--- config.mk ---
export PLATFORM = ihp-sg13g2
export DESIGN_NAME = instr_fetch_unit_flat
export DESIGN_NICKNAME = d
export VERILOG_FILES = /design/src/rtl/instr_fetch_unit_if.sv /design/src/rtl/instr_fetch_unit.sv /design/src/flat_wrapper.sv
export SDC_FILE = /design/constraint.sdc
export NUM_CORES = 1
export LEC_CHECK = 0
export ABC_AREA = 0
export BUFFER_PORTS_ARGS = -buffer_cell sg13g2_buf_2
export CORE_AREA = 25 25 166 169
export DETAILED_ROUTE_END_ITERATION = 8
export DIE_AREA = 0 0 191 194
export GPL_TIMING_DRIVEN = 0
export PLACE_DENSITY = 0.88
export RECOVER_POWER = 25
export SYNTH_ARGS = -nofsm -noshare
export SYNTH_HDL_FRONTEND = slang
export SYNTH_SLANG_ARGS = --single-unit
--- constraint.sdc ---
create_clock -name CLK -period 2.6 [get_ports CLK]
set_clock_uncertainty 0.15 [all_clocks]
set_input_delay 0.26 -clock CLK [delete_from_list [all_inputs] [get_ports CLK]]
set_output_delay 0.26 -clock CLK [all_outputs]
set_load 0.1 [all_outputs]
--- src/rtl/instr_fetch_unit_if.sv ---
// rtl/instr_fetch_unit_if.sv - instruction memory req/gnt/rvalid bus
interface instr_fetch_unit_if;
    logic        imem_req;
    logic [31:0] imem_addr;
    logic        imem_gnt;
    logic        imem_rvalid;
    logic [31:0] imem_rdata;

    modport master (
        output imem_req,
        output imem_addr,
        input  imem_gnt,
        input  imem_rvalid,
        input  imem_rdata
    );

    modport slave (
        input  imem_req,
        input  imem_addr,
        output imem_gnt,
        output imem_rvalid,
        output imem_rdata
    );
endinterface

--- src/rtl/instr_fetch_unit.sv ---
// rtl/instr_fetch_unit.sv - PC owner and instruction fetch FSM (optional FETCH_MISALIGN_CHECK_EN trap)
module instr_fetch_unit #(
    parameter logic [31:0] RESET_PC = 32'h0000_0000
) (
    input  logic                      CLK,
    input  logic                      RST,
    instr_fetch_unit_if.master        imem,
    input  logic                      stall,
    input  logic                      PCSrc,
    input  logic [31:0]               ImmExt,
    output logic                      instr_valid,
    output logic [31:0]               instr,
    output logic [6:0]                op,
    output logic [2:0]                funct3,
    output logic [6:0]                funct7,
    output logic [31:0]               pc,
    output logic [31:0]               pc_plus4
`ifdef FETCH_MISALIGN_CHECK_EN
    ,
    output logic                      misalign_err
`endif
);

    localparam logic [31:0] NOP = 32'h0000_0013;

`ifdef FETCH_MISALIGN_CHECK_EN
    typedef enum logic [1:0] {S_FETCH, S_WAIT, S_ISSUE, S_TRAP} state_t;
`else
    typedef enum logic [1:0] {S_FETCH, S_WAIT, S_ISSUE} state_t;
`endif

    state_t      state_q, state_d;
    logic [31:0] pc_q, pc_d;
    logic [31:0] instr_q, instr_d;
    logic [31:0] seq_pc;
    logic [31:0] branch_pc;
    logic [31:0] next_pc;

    always_ff @(posedge CLK or negedge RST) begin
        if (!RST) begin
            state_q <= S_FETCH;
            pc_q    <= RESET_PC;
            instr_q <= NOP;
        end else begin
            state_q <= state_d;
            pc_q    <= pc_d;
            instr_q <= instr_d;
        end
    end

    always_comb begin
        state_d   = state_q;
        pc_d      = pc_q;
        instr_d   = instr_q;
        seq_pc    = pc_q + 32'd4;
        branch_pc = pc_q + ImmExt;
        next_pc   = PCSrc ? branch_pc : seq_pc;

        case (state_q)
            S_FETCH: begin
                // rvalid is meaningless before the grant, so only gnt moves us on
                if (imem.imem_gnt) begin
                    state_d = S_WAIT;
                end
            end
            S_WAIT: begin
                if (imem.imem_rvalid) begin
                    instr_d = imem.imem_rdata;
                    state_d = S_ISSUE;
                end
            end
            S_ISSUE: begin
                if (!stall) begin
`ifdef FETCH_MISALIGN_CHECK_EN
                    pc_d = next_pc;
                    if (PCSrc && (branch_pc[1:0] != 2'b00)) begin
                        state_d = S_TRAP;
                    end else begin
                        state_d = S_FETCH;
                    end
`else
                    pc_d    = next_pc & 32'hFFFF_FFFC;
                    state_d = S_FETCH;
`endif
                end
            end
`ifdef FETCH_MISALIGN_CHECK_EN
            S_TRAP: begin
                state_d = S_TRAP;
            end
`endif
            default: begin
                state_d = S_FETCH;
            end
        endcase
    end

    // Gating with RST keeps the request low while reset is held even though the state is FETCH
    assign imem.imem_req  = (state_q == S_FETCH) && RST;
    assign imem.imem_addr = pc_q;

    assign instr_valid = (state_q == S_ISSUE);
    assign instr       = instr_q;
    assign op          = instr_q[6:0];
    assign funct3      = instr_q[14:12];
    assign funct7      = instr_q[31:25];
    assign pc          = pc_q;
    assign pc_plus4    = pc_q + 32'd4;

`ifdef FETCH_MISALIGN_CHECK_EN
    assign misalign_err = (state_q == S_TRAP);
`endif

endmodule

--- src/flat_wrapper.sv ---
// flat-port wrapper written by rule: the top's interface ports become plain ports
module instr_fetch_unit_flat 
#(
    parameter logic [31:0] RESET_PC = 32'h0000_0000
)
  (CLK, RST, stall, PCSrc, ImmExt, instr_valid, instr, op, funct3, funct7, pc, pc_plus4, imem_imem_req, imem_imem_addr, imem_imem_gnt, imem_imem_rvalid, imem_imem_rdata);
  instr_fetch_unit_if imem_i ();
  input  logic CLK;
  input  logic RST;
  input  logic stall;
  input  logic PCSrc;
  input  logic [31:0] ImmExt;
  output logic instr_valid;
  output logic [31:0] instr;
  output logic [6:0] op;
  output logic [2:0] funct3;
  output logic [6:0] funct7;
  output logic [31:0] pc;
  output logic [31:0] pc_plus4;
  output wire logic [$bits(imem_i.imem_req)-1:0] imem_imem_req;
  output wire logic [$bits(imem_i.imem_addr)-1:0] imem_imem_addr;
  input wire logic [$bits(imem_i.imem_gnt)-1:0] imem_imem_gnt;
  input wire logic [$bits(imem_i.imem_rvalid)-1:0] imem_imem_rvalid;
  input wire logic [$bits(imem_i.imem_rdata)-1:0] imem_imem_rdata;
  assign imem_imem_req = imem_i.imem_req;
  assign imem_imem_addr = imem_i.imem_addr;
  assign imem_i.imem_gnt = imem_imem_gnt;
  assign imem_i.imem_rvalid = imem_imem_rvalid;
  assign imem_i.imem_rdata = imem_imem_rdata;
  instr_fetch_unit #(.RESET_PC(RESET_PC)) u_core (.CLK(CLK), .RST(RST), .imem(imem_i), .stall(stall), .PCSrc(PCSrc), .ImmExt(ImmExt), .instr_valid(instr_valid), .instr(instr), .op(op), .funct3(funct3), .funct7(funct7), .pc(pc), .pc_plus4(pc_plus4));
endmodule
==> flow_summary.ini, run 1 <==
[outcome]
status = finished, violations left
violations = fanout limit, setup timing

[timing]
fmax_ghz = 0.373
final.min_clock_period_ns = 2.68
rsz0062_at_grt = yes
setup_viol = 4
slew_headroom_pct = 82.4
setup_ws_ns = -0.0778
finalCritPeriodShare_pct = 103
tightest_slew_ns = 0.441
hold_violations = 0
drv_fanout = 1
drv_slew = 0

[clocking]
clk_pin_slew_ns = 0.03
cts_root_buf = buf_8
clock_sinks = 64
cts-buffers-inserted = 17
cts_buffer_depth = 2
cts_tree = built
clk_latency_ns = 0.30
h-tree-depth = 4

[floorplanning]
die_area_um2 = 37100
die_w_um = 191
taps = 0
core_area_um2 = 19600
die_h_um = 194
pin_count = 217
rows = 37
initial_core_util_pct = 46.4

[yosys]
yosysUniqueCellTypes = 34
synth.area.top_cells = dfrbpq_1, xnor2_1, buf_1, mux2_1, nand2_1
synth_area_per_cell_um2 = 14.3
ys_seq_elements = 64
yosysTopAreaCellShare_pct = 34.5
syn_area_um2 = 9100
yosys_warnings = 1
yosysSeqAreaShare_pct = 34.5
synth_cells = 637
yosys.area.top_type = dfrbpq_1

[layout]
layout-drive-gt1-share_pct = 27.6
layout.nets = 1033
fin_area_um2 = 12900
syn_to_final_growth_pct = 41.8
n_antenna_cell = 0

[routing]
drc = 0
ant_nets = 0
viasPerCell = 5.72
dr.pass1.iters = 4
wl_um = 28200
drt_iter0_markers = 447
wl_per_cell_um = 29.0
dr_total_vias = 5574

[critical_path]
worst_setup_path_end_kind = output pin
startpoint_type = flop
cp_cell_sequence = nand3_1 > nor2_2 > buf_1 > nand4_1 > buf_2 > nor2_2 > and3_1 > nand3_1 > buf_4 > nor4_2 > and3_2 > and2_2 > nand2_2 > xnor2_1 > buf_8
path_class = reg2out
crit_path_max_fanout = 4
worst_path_max_delay_cell = and3_2
cp.arrival_ns = 2.27
worst_path_largest_cell_delay_ns = 0.21
cp.required_ns = 2.19

[global_routing]
grt_first_pass_wirelength_um = 38500
grt_pass1_vias = 5192
antenna_found_initial = 0
grt_overflow_total = 0
grt_max_degree = 17
grt.total_usage_pct = 9.32

[placement]
place_area_um2 = 11200
dp_hpwl_um = 21000
dp_slack_ns = -0.339
port_buffers = 203
place.gp.congestion = 0.631

[pwr]
comb_power_share_pct = 64.4
switching_power_mw = 5.57
internal_power_mw = 4.59
peakVddDrop_v = 0.00802
leakagePower_nw = 525
switching_share_pct = 54.8
pwr-share-seq_pct = 22.1
power_frac_clock_pct = 13.5
power.density_nw_per_um2 = 788

[job]
drv_cap = 0

[worst_hold_path]
hold_path.class = in2reg
==> repair_timing <==
item / CTS / global route
gates resized for setup: 28 / 23
setup buffers: 40 / 19
hold buffers: 5 / 14
pin swaps: 18 / 16
endpoints found under the setup margin: 19 / 12
endpoints found under the hold margin: 5 / 14
==> power groups by stage <==
| stage | Combinational [mW] | Clock, mW | Sequential, mW |
|---|---|---|---|
| 3_5_place_dp | 6.35 | 0 | 2.23 |
| 5_1_grt | 6.80 | 1.43 | 2.29 |
| 6_report | 6.54 | 1.38 | 2.25 |
| 4_1_cts | 6.47 | 1.39 | 2.23 |
| 2_1_floorplan | 3.67 | 0 | 3.65 |
| 3_3_place_gp | 6.27 | 0 | 2.20 |
==> stage by stage <==
| step | hold WS, ns | setup TNS [ns] | utilization [%] | power, mW | std cells |
|---|---|---|---|---|---|
| finish | 0.0157 | -0.234 | 65.8 | 10.2 | 975 |
| global route | -0.00748 | -1.17 | 65.8 | 10.5 | 975 |
| CTS | 0.00100 | -0.0425 | 63.7 | 10.1 | 949 |
| detailed placement | 0.123 | -1.94 | 57.3 | 8.58 | 878 |
| global placement | 0.120 | -1.54 | 56.1 | 8.48 | 845 |
| floorplan | 0.0960 | -2.46 | - | 7.32 | 642 |
==> metal layers <==
metal / wire length (um) / up-vias / global-route usage (%)
Metal2: 14900 / 2578 / 23.5
Metal5: 0 / - / 0
Metal1: - / 2784 / -
Metal4: 1210 / 0 / 0.172
Metal3: 12100 / 212 / 14.7
==> state kept, by name, summed over array words and instances (netlist names) <==
| signal | count |
|---|---|
| u_core.imem.imem_addr | 30 |
| u_core.instr | 32 |
| u_core.state_q | 2 |
==> cell type report <==
cell class	instances	area, um^2
fillers	977	6710
multi-input cells	438	4790
flip-flops and latches	64	3150
repair buffers	308	2940
plain buffers	98	962
clock buffers	31	851
inverters	30	163
tie cells	6	43.5
==> cells in the final DEF, fill, tap and decap left out, types with 3 or more instances in the layout <==
cell	count
a21o_1	13
a21oi_1	34
a221oi_1	14
a22oi_1	7
and2_1	8
and3_1	5
and4_1	3
buf_1	169
buf_16	16
buf_2	198
buf_4	14
buf_8	20
dfrbpq_1	55
dfrbpq_2	9
dlygate4sd3_1	19
inv_1	30
mux2_1	31
nand2_1	57
nand2b_1	9
nand3_1	18
nand3b_1	5
nand4_1	10
nor2_1	54
nor2b_1	6
nor3_1	12
nor4_1	3
o21ai_1	41
or2_1	10
tielo	6
xnor2_1	59
xor2_1	24
==> final timing paths <==
check / from / to / slack [ns] / cells past startpoint
setup / recovery: u_core.imem.imem_addr[2] / pc_plus4[31] / -0.08 / 15
hold reg to reg: u_core.instr[0] / u_core.instr[0] / 0.14 / 2
min in group asynchronous: RST / u_core.imem.imem_addr[27] / 0.16 / 2
setup reg to reg: u_core.imem.imem_addr[2] / u_core.imem.imem_addr[31] / 0.14 / 16
max in group asynchronous: RST / u_core.instr[10] / 1.36 / 5
hold / removal: imem_imem_rdata[8] / u_core.instr[8] / 0.02 / 2
==> cell families (layout without fill, tap and decap cells) <==
kind of cell           Yosys count  count (layout)  synth area share (%)
buffers and inverters          134             467                  13.2
AO/OA/AOI/OAI                  110             110                  12.5
XOR/XNOR                        83              83                  13.2
multiplexers                    31              31                  6.18
AND/OR/NAND/NOR                214             214                  20.4
other                            1               6                0.0798
flip-flops                      64              64                  34.5
==> critical path, delay by kind of cell, from the launching register on <==
family / cells / cell delay, ns
simple gates: 10 / 1.23
buf+inv: 4 / 0.44
xor+xnor: 1 / 0.12
flops: 1 / 0.19
==> cell usage after synthesis <==
library cell  instances
buf_1                79
dfrbpq_1             64
nand2_1              59
xnor2_1              59
nor2_1               54
o21ai_1              41
a21oi_1              35
mux2_1               31
inv_1                30
xor2_1               24
nand3_1              18
buf_4                15
a221oi_1             14
a21o_1               13
nor3_1               13
nand4_1              10
or2_1                10
and2_1                9
nand2b_1              9
buf_8                 8
a22oi_1               7
and3_1                7
nor2b_1               6
nand3b_1              5
nor4_1                4
and4_1                3
nor2_2                2
or4_1                 2
and2_2                1
buf_16                1
buf_2                 1
nor4_2                1
or3_1                 1
tielo                 1
Power figures use the tool's default switching activity.
==> run 2: changes to the inputs <==
Settings changed: TNS_END_PERCENT set to 1.
==> flow_summary.ini, run 2 (synthesis gave the netlist of run 1 again) <==
[timing]
holdWs_ns = 0.0112
setup_tns_ns = -0.413
finalCritPeriodShare_pct = 108
rsz0062_at_grt = yes
setup_viol = 4
slew_headroom_pct = 81.9
drv_fanout = 1
setup_ws_ns = -0.209
hold_violations = 0
tightest_slew_ns = 0.455
drv_slew = 0
fmax_ghz = 0.356
final.min_clock_period_ns = 2.81

[placement]
dp_hpwl_um = 21100
dp_slack_ns = -0.567
place_area_um2 = 11200
port_buffers = 203
place.gp.congestion = 0.628

[critical_path]
crit_path_max_fanout = 2
r2r-start = u_core.imem.imem_addr[2]
r2r-end = u_core.imem.imem_addr[31]
cp.required_ns = 2.19
r2r_cells = 16
rrSetupSlack_ns = 0.02
cp.arrival_ns = 2.40
startpoint_type = flop
worst_setup_path_end_kind = output pin
path_class = reg2out

[job]
drv_cap = 0

[floorplanning]
rows = 37
die_w_um = 191
die_h_um = 194
pin_count = 217
initial_core_util_pct = 46.4
die_area_um2 = 37100
taps = 0
core_area_um2 = 19600

[layout]
syn_to_final_growth_pct = 41.9
fin_area_um2 = 12900
n_antenna_cell = 0
fillCellCount = 977
final_common_cell = buf_2
layout-drive-gt1-share_pct = 26.8
final_cell_mix = buf_2, buf_1, dfrbpq_1
largest_reg_flops = 32
layout.nets = 1041

[routing]
dr.pass1.iters = 4
viasPerCell = 5.64
ant_nets = 0
wl_um = 28000
dr_total_vias = 5545
drt_iter0_markers = 331
wl_per_cell_um = 28.4
drc = 0

[worst_hold_path]
hold_path_depth = 3
hold_end = u_core.state_q[0]
hold_path.class = in2reg
min-delay-start = imem_imem_gnt

[clocking]
clock_sinks = 64
cts_root_buf = buf_8
clk_latency_ns = 0.29
cts-buffers-inserted = 17
clk_pin_slew_ns = 0.03
cts_buffer_depth = 2
cts_tree = built
h-tree-depth = 4

[global_routing]
grt_pass1_vias = 5209
antenna_found_initial = 0
grt_first_pass_wirelength_um = 38600
grt_max_degree = 17
grt.total_usage_pct = 9.37
grt_overflow_total = 0

[outcome]
status = finished, violations left
violations = fanout limit, setup timing

[pwr]
leakagePower_nw = 524
power.density_nw_per_um2 = 795
peakVddDrop_v = 0.0127
[run 2: how the worst max path moves through the flow]
stage,slack (ns),startpoint,endpoint,cells after the start
floorplan,-0.45,u_core.imem.imem_addr[2],pc_plus4[31],14
global placement,-0.32,u_core.imem.imem_addr[2],pc_plus4[28],12
detailed placement,-0.57,u_core.imem.imem_addr[2],pc_plus4[28],13
CTS,0.0005,u_core.imem.imem_addr[10],u_core.imem.imem_addr[31],15
global route,-0.34,u_core.imem.imem_addr[3],pc[3],26
finish,-0.21,u_core.imem.imem_addr[3],pc[3],26
[run 2: cell type report]
cell class              count  area, um^2  area share, %
tie cells                   6        43.5          0.337
inverters                  30         163           1.26
clock buffers              32         858           6.65
plain buffers             101         969           7.51
flip-flops and latches     64        3140           24.3
repair buffers            313        2950           22.8
multi-input cells         438        4790           37.1
[run 2: where the power goes]
part / internal [mW] / switching (mW) / total [mW]
logic: 1.68 / 4.98 / 6.67
clock network: 0.984 / 0.404 / 1.39
registers: 1.98 / 0.229 / 2.21
[run 2: worst max-delay path: stages (launching register included)]
cell and delay (ns):
dfrbpq_2 0.19, buf_1 0.06, buf_1 0.06, buf_1 0.08, buf_1 0.09, buf_1 0.07, buf_1 0.06, buf_1 0.07
buf_1 0.07, buf_1 0.07, buf_1 0.07, buf_1 0.07, buf_1 0.07, buf_1 0.07, buf_1 0.06, buf_1 0.06
buf_1 0.07, buf_1 0.07, buf_1 0.07, buf_1 0.06, buf_1 0.08, buf_1 0.09, buf_1 0.07, buf_1 0.06
buf_2 0.11, buf_2 0.10, buf_8 0.11
[run 2: timing repair]
| action | 4_1_cts | 5_1_grt |
|---|---|---|
| cloned | 0 | 0 |
| endpoints found under the hold margin | 10 | 3 |
| pin swaps | 15 | 11 |
| setup buffers | 33 | 33 |
| hold buffers | 10 | 3 |
| setup endpoints to repair | 28 | 14 |
| resized for setup | 18 | 26 |
[run 2: through the flow]
step / utilization (%) / std cells / power, mW
2_1_floorplan: - / 642 / 7.31
5_1_grt: 65.9 / 984 / 10.6
4_1_cts: 63.9 / 950 / 10.1
3_3_place_gp: 56.1 / 845 / 8.48
6_report: 65.9 / 984 / 10.3
3_5_place_dp: 57.3 / 878 / 8.58
[run 2: metal layers]
layer | wire length [um] | vias up | part of all wire [%] | track usage [%]
Metal3 | 12300 | 182 | 44 | 14.7
Metal2 | 14800 | 2563 | 53 | 23.7
Metal5 | 0 | - | 0 | 0
Metal1 | - | 2800 | - | -
Metal4 | 956 | 0 | 3.4 | 0.0859
